$ cat config.mk
export PLATFORM = ihp-sg13g2
export DESIGN_NAME = result_frame_buffer
export DESIGN_NICKNAME = d
export VERILOG_FILES = /design/src/rtl/result_frame_buffer.sv
export SDC_FILE = /design/constraint.sdc
export NUM_CORES = 1
export LEC_CHECK = 0
export ABC_AREA = 1
export BUFFER_PORTS_ARGS = -buffer_cell sg13g2_buf_4
export CAP_MARGIN = 0
export CORE_MARGIN = 30
export CORE_UTILIZATION = 40
export DETAILED_ROUTE_END_ITERATION = 16
export PLACE_DENSITY = 0.54
export SYNTH_ARGS = -nofsm -noshare
export SYNTH_HDL_FRONTEND = slang
export SYNTH_SLANG_ARGS = --single-unit
$ cat constraint.sdc
create_clock -name clk -period 2.4 [get_ports clk]
set_input_delay 0.48 -clock clk [delete_from_list [all_inputs] [get_ports clk]]
set_output_delay 0.48 -clock clk [all_outputs]
set_load 0.03 [all_outputs]
$ cat src/rtl/result_frame_buffer.sv
// result_frame_buffer: captures eig_core results into a small frame FIFO and
// drains each entry as a framed byte stream over a valid/ready interface.
// Frame: header {1, regime, seq}, kappa MSB first, inv_kappa MSB first.
// Optional macro RESULT_FRAME_CHECKSUM_EN appends an XOR checksum byte.
module result_frame_buffer #(
   parameter int DEPTH  = 4,
   parameter int WORD_W = 32
) (
   input  logic                       clk,
   input  logic                       rst,
   input  logic                       res_valid,
   input  logic [2:0]                 regime,
   input  logic signed [WORD_W-1:0]   kappa,
   input  logic signed [WORD_W-1:0]   inv_kappa,
   output logic [7:0]                 out_byte,
   output logic                       out_valid,
   input  logic                       out_ready,
   output logic                       frame_start,
   output logic                       buf_full,
   output logic [$clog2(DEPTH):0]     buf_count,
   output logic [7:0]                 drop_cnt
);

   localparam int PTR_W   = $clog2(DEPTH);
   localparam int CNT_W   = PTR_W + 1;
   localparam int ENTRY_W = 4 + 3 + 2 * WORD_W;
`ifdef RESULT_FRAME_CHECKSUM_EN
   localparam logic [3:0] LAST_IDX = 4'd9;
`else
   localparam logic [3:0] LAST_IDX = 4'd8;
`endif

   typedef enum logic {IDLE, SEND} state_t;

   state_t              state, state_nx;
   logic [ENTRY_W-1:0]  mem [DEPTH];
   logic [PTR_W-1:0]    wr_ptr, rd_ptr;
   logic [CNT_W-1:0]    count;
   logic [3:0]          seq;
   logic [3:0]          byte_idx, idx_nx;
   logic [7:0]          byte_nx;
   logic [ENTRY_W-1:0]  new_entry, head, next_head;
   logic                hs, last, pop, push, drop, full;

   // Payload bytes of an entry (header, kappa, inv_kappa)
   function automatic logic [7:0] data_byte(input logic [ENTRY_W-1:0] e,
                                            input logic [3:0] idx);
      logic [WORD_W-1:0] k;
      logic [WORD_W-1:0] ik;
      k  = e[2*WORD_W-1:WORD_W];
      ik = e[WORD_W-1:0];
      case (idx)
         4'd0:    return {1'b1, e[ENTRY_W-5 -: 3], e[ENTRY_W-1 -: 4]};
         4'd1:    return k[31:24];
         4'd2:    return k[23:16];
         4'd3:    return k[15:8];
         4'd4:    return k[7:0];
         4'd5:    return ik[31:24];
         4'd6:    return ik[23:16];
         4'd7:    return ik[15:8];
         4'd8:    return ik[7:0];
         default: return 8'h00;
      endcase
   endfunction

   // Complete frame byte, including the checksum when enabled
   function automatic logic [7:0] frame_byte(input logic [ENTRY_W-1:0] e,
                                             input logic [3:0] idx);
`ifdef RESULT_FRAME_CHECKSUM_EN
      logic [7:0] x;
      x = 8'h00;
      if (idx == 4'd9) begin
         for (int i = 0; i < 9; i++) x ^= data_byte(e, 4'(i));
      end else begin
         x = data_byte(e, idx);
      end
      return x;
`else
      return data_byte(e, idx);
`endif
   endfunction

   assign new_entry   = {seq, regime, kappa, inv_kappa};
   assign head        = mem[rd_ptr];
   assign next_head   = mem[rd_ptr + PTR_W'(1)];
   assign out_valid   = (state == SEND);
   assign frame_start = out_valid & (byte_idx == 4'd0);
   assign buf_full    = full;
   assign buf_count   = count;

   // Handshake, push/pop/drop decisions and next-state / next-byte selection
   always_comb begin
      full     = (count == CNT_W'(DEPTH));
      hs       = (state == SEND) & out_ready;
      last     = (byte_idx == LAST_IDX);
      pop      = hs & last;
      push     = res_valid & (~full | pop);
      drop     = res_valid & full & ~pop;
      state_nx = state;
      idx_nx   = byte_idx;
      byte_nx  = out_byte;
      case (state)
         IDLE: begin
            if (count != '0) begin
               state_nx = SEND;
               idx_nx   = 4'd0;
               byte_nx  = frame_byte(head, 4'd0);
            end else if (push) begin
               // Empty buffer: present the header straight from the incoming result
               state_nx = SEND;
               idx_nx   = 4'd0;
               byte_nx  = frame_byte(new_entry, 4'd0);
            end
         end
         SEND: begin
            if (hs) begin
               if (!last) begin
                  idx_nx  = byte_idx + 4'd1;
                  byte_nx = frame_byte(head, byte_idx + 4'd1);
               end else if (count > CNT_W'(1)) begin
                  idx_nx  = 4'd0;
                  byte_nx = frame_byte(next_head, 4'd0);
               end else if (push) begin
                  idx_nx  = 4'd0;
                  byte_nx = frame_byte(new_entry, 4'd0);
               end else begin
                  state_nx = IDLE;
                  idx_nx   = 4'd0;
                  byte_nx  = 8'h00;
               end
            end
         end
         default: begin
            state_nx = IDLE;
            idx_nx   = 4'd0;
            byte_nx  = 8'h00;
         end
      endcase
   end

   // State, byte position and registered output byte
   always_ff @(posedge clk or posedge rst) begin
      if (rst) begin
         state    <= IDLE;
         byte_idx <= 4'd0;
         out_byte <= 8'h00;
      end else begin
         state    <= state_nx;
         byte_idx <= idx_nx;
         out_byte <= byte_nx;
      end
   end

   // FIFO pointers, occupancy, sequence number and drop counter
   always_ff @(posedge clk or posedge rst) begin
      if (rst) begin
         wr_ptr   <= '0;
         rd_ptr   <= '0;
         count    <= '0;
         seq      <= 4'd0;
         drop_cnt <= 8'd0;
      end else begin
         if (push) begin
            wr_ptr <= wr_ptr + PTR_W'(1);
            seq    <= seq + 4'd1;
         end
         if (pop) rd_ptr <= rd_ptr + PTR_W'(1);
         case ({push, pop})
            2'b10:   count <= count + CNT_W'(1);
            2'b01:   count <= count - CNT_W'(1);
            default: count <= count;
         endcase
         if (drop && drop_cnt != 8'hFF) drop_cnt <= drop_cnt + 8'd1;
      end
   end

   // Entry storage; contents need no reset since occupancy gates every read
   always_ff @(posedge clk) begin
      if (push) mem[wr_ptr] <= new_entry;
   end

endmodule

==> key figures, run 1 <==
Placed design
  – Detailed placer's ending HPWL: just under 50000 um
  – I/O Buffers: 92
  – Gpl congestion: 0.482
  – DP Area: 0.0326 mm2

Global route
  – Global route overflow: 0
  – GR Metal2 Demand/Resource: 17.5%
  – GRT Total Usage: 7.45%
  – GR Util Metal4: 0.121%
  – Vias in the first global route: roughly 14000
  – Initial antenna violation count: 0
  – Global-route wire length before repair: about 95000 um
  – GRT busiest layer: Metal2
  – GR Layer Usage Metal3: 12.6%
  – Largest net degree at the start of global routing: 9

Timing
  – RSZ-0062 raised after global routing: no
  – Setup TNS: 0 ps
  – Setup violators final: 0
  – Max-fanout violation count: 0
  – Final Hold Slack: 284 ps
  – Max Slew Vio Count: 0
  – Actual slew at the worst max-slew pin: 438 ps
  – Clock skew: around 13 ps
  – Final Hold Viols: 0
  – Fin crit period: ~1900 ps
  – Max_slew headroom: 82.5%
  – Period utilization: slightly below 80%
  – Fmax achieved: 0.534 GHz

Floorplan
  – Initial cell density of the core: 40.4%
  – Core area: 0.0724 mm2
  – Well-Tap Cells: 0
  – Die Y: 330 um
  – I/O pins: 93
  – Die width: about 330 um
  – Die ar.: 0.109 mm2
  – Row cnt: between 70 and 80

Final layout
  – Ant. Diodes: 0
  – Number of fill cells: 4434
  – Finished Cell Area: 0.0346 mm2
  – Syn-to-layout area delta: 18.2%
  – Multi-input gate area: ~0.011 mm2
  – Share of post-route cells with drive strength above 1: 7.33%
  – Reg area: approximately 0.015 mm2
  – Nets@finish: 2529

Yosys
  – Synth Area per Inst: 15.0 um2
  – Synth cell types: 25
  – Synth Warn #: 1
  – Synth Register Bits: approximately 320
  – Seq/Total Area, Yosys: 52.9%
  – Synth top area cells: dfrbpq_1, nand2_1, o21ai_1
  – Post-synthesis simple-gate area fraction: 24.7%
  – Syn Inst Count: 1951
  – Area share of the largest cell type after synthesis: between 50% and 60%
  – XOR/XNOR Fraction of Synth Area: 0.794%
  – Post-Synthesis Cell Area: 0.0293 mm2
  – Top cell types by occurrence after synthesis: nand2_1, o21ai_1, dfrbpq_1
  – Main combinational cell family by area after synthesis: simple AND/OR/NAND/NOR gates
  – Mux contribution to synthesized area: 0%
  – Ys flop type: dfrbpq_1
  – Most frequent cell after synthesis: nand2_1
  – Compound-Gate Fraction of Synth Area: 13.1%
  – Post-synth top area cell: dfrbpq_1

Setup path
  – Crit start category: flop
  – CP Data Required Time: 2600 ps
  – Largest delay contributor family on the critical path: buffers and inverters
  – Crit path capture: out_byte[2]
  – Critical Path Sink Type: flop
  – Crit Path Max Fanout: 8
  – CP arrival: between 2000 and 2500 ps
  – WP depth: 13
  – R2r startpoint: rd_ptr[1]
  – Critical path, cell by cell: inv_1, buf_1, buf_1, buf_1, nand2b_1, nand3_1, o21ai_1, nand2_1, nand2_1, nor2_1, nand3_1, nand2_1, nand2_1
  – Kind of critical path: reg -> reg
  – Most frequent CP cell: nand2_1
  – Slowest stage cell, crit path: dfrbpq_1
  – Crit path buf inv count: 4
  – Longest individual stage delay on the worst path: 250 ps
  – FF-to-FF setup slack: around 530 ps
  – FF-to-FF End: out_byte[2]
  – Reg2Reg Depth: 13
  – Worst setup path start: rd_ptr[1]

Hold path
  – Hold Startpoint: mem[0][12]
  – Hold/Removal Path Class: reg -> reg

Detailed routing
  – DRT antenna net count: 0
  – DRC: 0
  – Vias: 13300
  – Metal4 routed wirelength: 1130 um
  – First DRT Iteration DRCs: a little under 500
  – 1st-pass router iterations: 4
  – Vias per inst: roughly 5.4
  – Routed len/inst: 25.4 um
  – Metal2 wire length: 32300 um
  – Routed wl Metal3: 28800 um
  – Total Routed Length: 62300 um

Run status
  – Outcome: finished clean

CTS
  – Setup Fix Bufs, Post-CTS: 0
  – H-tree level count: 3
  – Post-CTS sizing: 0
  – Clk sink count: 316
  – Root Buffer: buf_8
  – Hold Buf Count CTS: 0
  – Total CTS buffers: 49
  – Maximum buffer depth of the clock tree: 3
  – Clk pin slew, worst setup/hold paths: 30 ps
  – CTS tree: done
  – Insertion delay to the later sink of the worst-skew pair: 330 ps

Power
  – P_sw: between 0.006 and 0.007 W
  – Worst vdd ir: 23.9 mV
  – LEAKAGE: 2520 nW
  – Seq pwr share: between 50 and 60%
  – PD cells: 635 mW/mm2
  – Int Pwr: 0.0155 W
  – Switching share of power: around 29%
  – Clk network pwr share: a little under a fifth
  – Comb pwr share: ~30%

Run
  – Max-Cap Viols: 0
sequential cells by signal, indices dropped and copies added, names as in the netlist:
signal and cells:
mem 284, drop_cnt 8, out_byte 8, byte_idx 4
seq 4, buf_count 3, rd_ptr 2, wr_ptr 2
out_valid 1
worst min path at each step:
stage / to / slack (ps) / depth (start not counted)
6_report: mem[0][12] / 280 / 2
3_3_place_gp: mem[0][19] / 280 / 2
3_5_place_dp: mem[3][51] / 280 / 2
2_1_floorplan: wr_ptr[0] / 260 / 1
4_1_cts: mem[2][21] / 290 / 2
5_1_grt: wr_ptr[0] / 290 / 1
layout by cell type, fill, tap and decap left out, drive strengths merged, types with 6 or more instances in the layout:
| master | count |
|---|---|
| nor2b | 12 |
| a21oi | 57 |
| inv | 159 |
| dfrbpq | 316 |
| nand2b | 96 |
| nor2 | 85 |
| buf | 346 |
| nand4 | 6 |
| xnor2 | 15 |
| nand2 | 576 |
| tiehi | 284 |
| nand3 | 124 |
| o21ai | 362 |
| nand3b | 7 |
| nor3 | 9 |
per-layer routing:
metal   share of wire [%]  vias up
Metal2                 52     5901
Metal4                1.8        2
Metal5              0.029        -
Metal3                 46      169
Metal1                  -     7245
metrics by stage:
step	total power, W	worst slack [ps]	utilization, %	std cells
after floorplan	0.0159	852	-	2234
after detailed placement	0.0179	382	45.0	2407
after global routing	0.0233	299	47.8	2457
after global placement	0.0177	403	45.0	2407
final	0.0220	526	47.8	2457
after CTS	0.0221	499	47.8	2457
worst register-to-register path, delay by kind of cell, from the launching register on:
| family | cells | stage delay [ps] |
|---|---|---|
| AND/OR/NAND/NOR | 8 | 690 |
| flip-flops | 1 | 250 |
| AO/OA/AOI/OAI | 1 | 90 |
| buffers and inverters | 4 | 720 |
power by group through the flow:
stage	clock network [W]	logic [W]	registers [W]
after global routing	0.00449	0.00739	0.0115
final	0.00423	0.00648	0.0113
after floorplan	0	0.00474	0.0111
after CTS	0.00430	0.00653	0.0113
after detailed placement	0	0.00650	0.0114
after global placement	0	0.00641	0.0113
cells by family after synthesis:
| logic type | Yosys count |
|---|---|
| simple gates | 915 |
| compound gates | 421 |
| flops | 316 |
| xor+xnor | 16 |
| other cells | 1 |
| buf+inv | 282 |
final cells by class:
class	instances	share of cell area (%)
flip-flops and latches	316	44.7
clock inverters	1	0.0315
clock buffers	49	5.86
tie cells	284	5.96
multi-input cells	1352	32.6
repair buffers	297	8.31
inverters	158	2.52
Power figures use the tool's default switching activity.
==> run 2: changes to the inputs <==
clock period = 1.8 ns   (was 2.4 ns; I/O delays follow)
==> key figures, run 2 (synthesis gave the netlist of run 1 again) <==
Timing
  – Period utilization: 90.9% (+13 points)
  – Final Hold Viols: 0 (unchanged)
  – Clock skew: 9.82 ps (-2.76 ps)
  – Fmax achieved: 0.611 GHz (+15%)
  – Max Slew Vio Count: 0 (unchanged)
  – Final setup margin: 164 ps (-362 ps)
  – Max-fanout violation count: 0 (unchanged)
  – Setup violators final: 0 (unchanged)
  – Max_slew headroom: 82.6% (about the same)
  – Setup TNS: 0 ps (unchanged)
  – RSZ-0062 raised after global routing: no
  – Actual slew at the worst max-slew pin: 436 ps (-1.99 ps)
  – Fin crit period: 1640 ps (-238 ps)

Final layout
  – Share of post-route cells with drive strength above 1: 9.07% (+1.7 points)
  – Regs by FF count: mem: 284 flops, drop_cnt: 8 flops, out_byte: 8 flops
  – Commonest non-fill, non-tap cells in the layout: nand2_1, o21ai_1, dfrbpq_1
  – Ant. Diodes: 0 (unchanged)
  – Nets@finish: 2552 (+0.91%)
  – Non-Filler Instances: 2480 (+0.94%)
  – Commonest non-fill, non-tap cell in the layout: nand2_1
  – Max reg flops: 284 (unchanged)
  – Most flops, register: mem
  – Syn-to-layout area delta: 19.7%

CTS
  – Maximum buffer depth of the clock tree: 3 (unchanged)
  – Clk pin slew, worst setup/hold paths: 30 ps (about the same)
  – Total CTS buffers: 49 (unchanged)
  – Root Buffer: buf_8
  – Clk sink count: 316 (unchanged)
  – Post-CTS sizing: 0 (unchanged)
  – Insertion delay to the later sink of the worst-skew pair: 330 ps (about the same)
  – Hold Buf Count CTS: 0 (unchanged)
  – Setup Fix Bufs, Post-CTS: 0 (unchanged)
  – CTS tree: done
  – H-tree level count: 3 (unchanged)

Setup path
  – Critical Path Sink Type: flop
  – FF-to-FF End: out_byte[0]
  – Crit path buf inv count: 3 (-1)
  – Slowest stage cell, crit path: dfrbpq_1
  – Longest individual stage delay on the worst path: 210 ps (-40 ps)
  – CP Data Required Time: 2010 ps (-590 ps)
  – Crit start category: flop
  – Largest delay contributor family on the critical path: simple AND/OR/NAND/NOR gates
  – R2r startpoint: rd_ptr[1]
  – CP arrival: 1840 ps (-240 ps)
  – Most frequent CP cell: nand3_1
  – FF-to-FF setup slack: 160 ps (-360 ps)
  – Kind of critical path: reg -> reg
  – Critical path, cell by cell: inv_1, buf_2, buf_1, nand3_1, nand3_1, nand3_1, nor2_1, nand3_1, nand2_1, nand2_1
  – Crit Path Max Fanout: 8 (unchanged)
  – Reg2Reg Depth: 10 (-3)

Detailed routing
  – Routed len/inst: 25.2 um (-0.55%)
  – Routed wl Metal3: 28000 um (-2.8%)
  – DRT antenna net count: 0 (unchanged)
  – DRC: 0 (unchanged)
  – Metal2 wire length: 33000 um (+2.1%)
  – 1st-pass router iterations: 5 (+1)
  – Vias: 13500 (+1.4%)
  – First DRT Iteration DRCs: 649 (+31%)
  – Total Routed Length: 62600 um (+0.39%)
  – Vias per inst: 5.45 (+0.49%)
  – Metal4 routed wirelength: 1500 um (+32%)

Power
  – Switching share of power: 29.2% (-0.13 points)
  – Clk network pwr share: 19.0% (-0.2 points)
  – Int Pwr: 0.0210 W (+35%)
  – Seq pwr share: 50.7% (-0.6 points)
  – Worst vdd ir: 40.9 mV (+71%)
  – LEAKAGE: 2500 nW (-0.55%)
  – PD cells: 846 mW/mm2 (+33%)
  – Pwr Total: 0.0296 W (+35%)
  – Comb pwr share: 30.2% (+0.7 points)
  – P_sw: 0.00865 W (+34%)

Floorplan
  – Die ar.: 0.109 mm2 (unchanged)
  – I/O pins: 93 (unchanged)
  – Die Y: 330 um (unchanged)
  – Row cnt: 71 (unchanged)
  – Well-Tap Cells: 0 (unchanged)
  – Die width: 330 um (unchanged)
  – Core area: 0.0724 mm2 (unchanged)
  – Initial cell density of the core: 40.4% (unchanged)

Hold path
  – Hold/Removal Path Class: in -> reg
  – Hold Startpoint: out_ready
  – Hold Path End: byte_idx[2]
  – Worst Hold Depth: 3 (+1)

Global route
  – Global-route wire length before repair: 95600 um (+0.88%)
  – Largest net degree at the start of global routing: 9 (unchanged)
  – Vias in the first global route: 14000 (+1.7%)
  – Global route overflow: 0 (unchanged)
  – Initial antenna violation count: 0 (unchanged)
  – GRT Total Usage: 7.51% (+0.053 points)

Run status
  – Outcome: finished clean

Placed design
  – Detailed placer's ending HPWL: 49300 um (about the same)
  – I/O Buffers: 92 (unchanged)
  – Placed insts: 2430 (+0.96%)
  – Gpl congestion: 0.483 (+0.12%)
  – Setup WS pre-CTS: 57.6 ps (-325 ps)

Run
  – Max-Cap Viols: 0 (unchanged)
## run 2: changes by cell type in the layout (fill, tap and decap cells not counted), sizes merged
cell / change
buf: +23
## run 2: worst max path at each step
stage | startpoint | to | slack [ps] | depth (start not counted)
floorplan | buf_count[2] | mem[0][10] | 250 | 11
global placement | rd_ptr[0] | out_byte[4] | 100 | 13
detailed placement | out_ready | mem[2][69] | 60 | 12
CTS | rd_ptr[0] | out_byte[4] | 100 | 13
global route | rd_ptr[1] | out_byte[2] | 1 | 12
finish | rd_ptr[1] | out_byte[0] | 160 | 10
## run 2: worst reg2reg max path, delay by kind of cell, from the launching register on
kind / cells / stage delay, ps
simple gates: 7 / 810
buf+inv: 3 / 500
flops: 1 / 210
## run 2: power groups by stage
stage	sequential (W)	combinational [W]	clock [W]
CTS	0.0151	0.00902	0.00574
floorplan	0.0148	0.00632	0
finish	0.0150	0.00896	0.00564
global placement	0.0151	0.00884	0
global route	0.0153	0.0102	0.00599
detailed placement	0.0151	0.00898	0
## run 2: per-layer routing
metal / global-route usage (%) / part of all wire [%] / vias to the layer above
Metal1: - / - / 7320
Metal5: 0 / 0 / -
Metal3: 12.3 / 45 / 189
Metal2: 18.3 / 53 / 5999
Metal4: 0.0935 / 2.4 / 0
## run 2: area by class of cell
class                   instances  area (um2)
clock buffers                  49        2030
clock inverters                 1        10.9
fillers                      4381       37400
inverters                     158         871
multi-input cells            1352       11300
flip-flops and latches        316       15500
tie cells                     284        2060
repair buffers                320        3290
## run 2: metrics by stage
step,cell area (um2),hold WS (ps),utilization (%)
floorplan,31300,260,-
global placement,33000,275,45.5
detailed placement,33000,279,45.5
CTS,35000,200,48.4
global route,35000,193,48.4
finish,35000,242,48.4
==> run 3: changes to the inputs <==
REMOVE_ABC_BUFFERS = 1   (was default)
==> key figures, run 3 (synthesis gave the netlist of run 1 again) <==
Run status
  – Outcome: finished clean

Timing
  – Max Slew Vio Count: 0 (unchanged)
  – RSZ-0062 raised after global routing: no
  – Max-fanout violation count: 0 (unchanged)
  – Actual slew at the worst max-slew pin: 359 ps (-76.2 ps)
  – Max_slew headroom: 85.7% (+3.0 points)
  – Fmax achieved: 0.625 GHz (+2.2%)
  – Clock skew: 5.63 ps (-4.20 ps)
  – Setup violators final: 0 (unchanged)
  – Final setup margin: 199 ps (+35.3 ps)
  – Fin crit period: 1600 ps (-35.3 ps)
  – Final Hold Slack: 251 ps (+8.55 ps)
  – Period utilization: 88.9% (-2.0 points)
  – Final Hold Viols: 0 (unchanged)

Placed design
  – Detailed placer's ending HPWL: 47300 um (-4.1%)
  – Placed insts: 2433 (+0.12%)
  – I/O Buffers: 92 (unchanged)
  – Gpl congestion: 0.483 (+0.10%)
  – Setup WS pre-CTS: -132 ps (-189 ps)

Setup path
  – Critical Path Sink Type: flop
  – CP arrival: 1800 ps (-40 ps)
  – Reg2Reg Depth: 12 (+2)
  – Crit start category: flop
  – Most frequent CP cell: nand2_1
  – R2r startpoint: rd_ptr[1]
  – Slowest stage cell, crit path: dfrbpq_1
  – Kind of critical path: reg -> reg
  – Critical path, cell by cell: buf_4, buf_2, buf_1, nand2b_1, nand3_1, o21ai_1, nand2_1, nand2_1, nor2_1, nand3_1, nand2_1, nand2_1
  – FF-to-FF End: out_byte[0]
  – FF-to-FF setup slack: 200 ps (+40 ps)
  – CP Data Required Time: 2000 ps (about the same)
  – Worst setup path start: rd_ptr[1]
  – Longest individual stage delay on the worst path: 260 ps (+50 ps)
  – Crit Path Max Fanout: 8 (unchanged)

Final layout
  – Non-Filler Instances: 2485 (+0.20%)
  – Number of fill cells: 4366 (-0.34%)
  – Most flops, register: mem
  – Nets@finish: 2557 (+0.20%)
  – Regs by FF count: mem: 284 flops, drop_cnt: 8 flops, out_byte: 8 flops
  – Commonest non-fill, non-tap cell in the layout: nand2_1
  – Share of post-route cells with drive strength above 1: 9.38% (+0.30 points)
  – Max reg flops: 284 (unchanged)
  – Commonest non-fill, non-tap cells in the layout: nand2_1, o21ai_1, dfrbpq_1
  – Syn-to-layout area delta: 20.0%
  – Ant. Diodes: 0 (unchanged)
  – Util after Layout: 48.5% (+0.14 points)

Power
  – Worst vdd ir: 32.9 mV (-19%)
  – LEAKAGE: 2500 nW (about the same)
  – PD cells: 844 mW/mm2 (-0.18%)

Global route
  – Vias in the first global route: 14000 (-0.21%)
  – GRT Total Usage: 7.36% (-0.14 points)
  – Global-route wire length before repair: 94100 um (-1.6%)
  – Initial antenna violation count: 0 (unchanged)
  – Largest net degree at the start of global routing: 9 (unchanged)
  – Global route overflow: 0 (unchanged)

Floorplan
  – Initial cell density of the core: 40.4% (unchanged)
  – Die width: 330 um (unchanged)
  – Core area: 0.0724 mm2 (unchanged)
  – Die Y: 330 um (unchanged)
  – Die ar.: 0.109 mm2 (unchanged)
  – Row cnt: 71 (unchanged)
  – Well-Tap Cells: 0 (unchanged)
  – I/O pins: 93 (unchanged)

Detailed routing
  – DRC: 0 (unchanged)
  – First DRT Iteration DRCs: 547 (-16%)
  – Metal2 wire length: 33400 um (+1.0%)
  – Vias: 13500 (-0.11%)
  – Metal4 routed wirelength: 1150 um (-23%)
  – Routed wl Metal3: 26800 um (-4.5%)
  – Routed len/inst: 24.7 um (-2.3%)
  – Vias per inst: 5.43 (-0.31%)
  – Total Routed Length: 61300 um (-2.1%)
  – DRT antenna net count: 0 (unchanged)
  – 1st-pass router iterations: 5 (unchanged)

CTS
  – Clk sink count: 316 (unchanged)
  – Total CTS buffers: 49 (unchanged)
  – Clk pin slew, worst setup/hold paths: 30 ps (about the same)
  – H-tree level count: 3 (unchanged)
  – CTS tree: done
  – Insertion delay to the later sink of the worst-skew pair: 320 ps (about the same)
  – Hold Buf Count CTS: 0 (unchanged)
  – Root Buffer: buf_8
  – Maximum buffer depth of the clock tree: 3 (unchanged)

Hold path
  – Hold Path End: byte_idx[2]
  – Worst Hold Depth: 3 (unchanged)
  – Hold Startpoint: out_ready
  – Hold/Removal Path Class: in -> reg

Run
  – Max-Cap Viols: 0 (unchanged)
## run 3: changes by cell type in the layout (fill, tap and decap cells not counted), sizes merged
cell  delta
buf      +5
## run 3: cell type report
| cell class | instances | area, um2 | share of cell area (%) |
|---|---|---|---|
| repair buffers | 325 | 3400 | 9.67 |
| multi-input cells | 1352 | 11300 | 32.1 |
| flip-flops and latches | 316 | 15500 | 44.1 |
| clock inverters | 1 | 10.9 | 0.0310 |
| clock buffers | 49 | 2030 | 5.77 |
| inverters | 158 | 873 | 2.48 |
| tie cells | 284 | 2060 | 5.87 |
## run 3: how the worst max path moves through the flow
stage | endpoint
final | out_byte[0]
after global placement | mem[2][39]
after detailed placement | mem[2][10]
after floorplan | mem[2][0]
after CTS | out_byte[0]
after global routing | out_byte[5]
## run 3: worst max-delay path: cells and delay by family, from the launching register on
kind | cells | cell delay, ps
buffers and inverters | 3 | 520
and+or+nand+nor | 8 | 620
DFF | 1 | 260
AOI/OAI and AO/OA | 1 | 70
## run 3: what timing repair did
action                     CTS  global route
setup buffers                2             0
resized for setup            0             5
setup endpoints to repair    1             8
pin swaps                    0             0
hold endpoints to repair     0             0
## run 3: stage by stage
step | total power [W] | area (um2) | TNS (ps)
2_1_floorplan | 0.0210 | 29700 | -543590
3_3_place_gp | 0.0239 | 33000 | 0
3_5_place_dp | 0.0241 | 33000 | -1830
4_1_cts | 0.0298 | 35100 | 0
5_1_grt | 0.0315 | 35100 | 0
6_report | 0.0297 | 35100 | 0
## run 3: power by group
| group | internal (W) | switching (W) |
|---|---|---|
| Clock | 0.00359 | 0.00207 |
| Combinational | 0.00358 | 0.00539 |
| Sequential | 0.0139 | 0.00112 |
| Total | 0.0211 | 0.00858 |
## run 3: metal layers
| metal | GRT usage, % | share of wire [%] | vias up |
|---|---|---|---|
| Metal2 | 18.1 | 54 | 6024 |
| Metal1 | - | - | 7310 |
| Metal3 | 11.9 | 44 | 159 |
| Metal5 | 0 | 0 | - |
| Metal4 | 0.0117 | 1.9 | 0 |
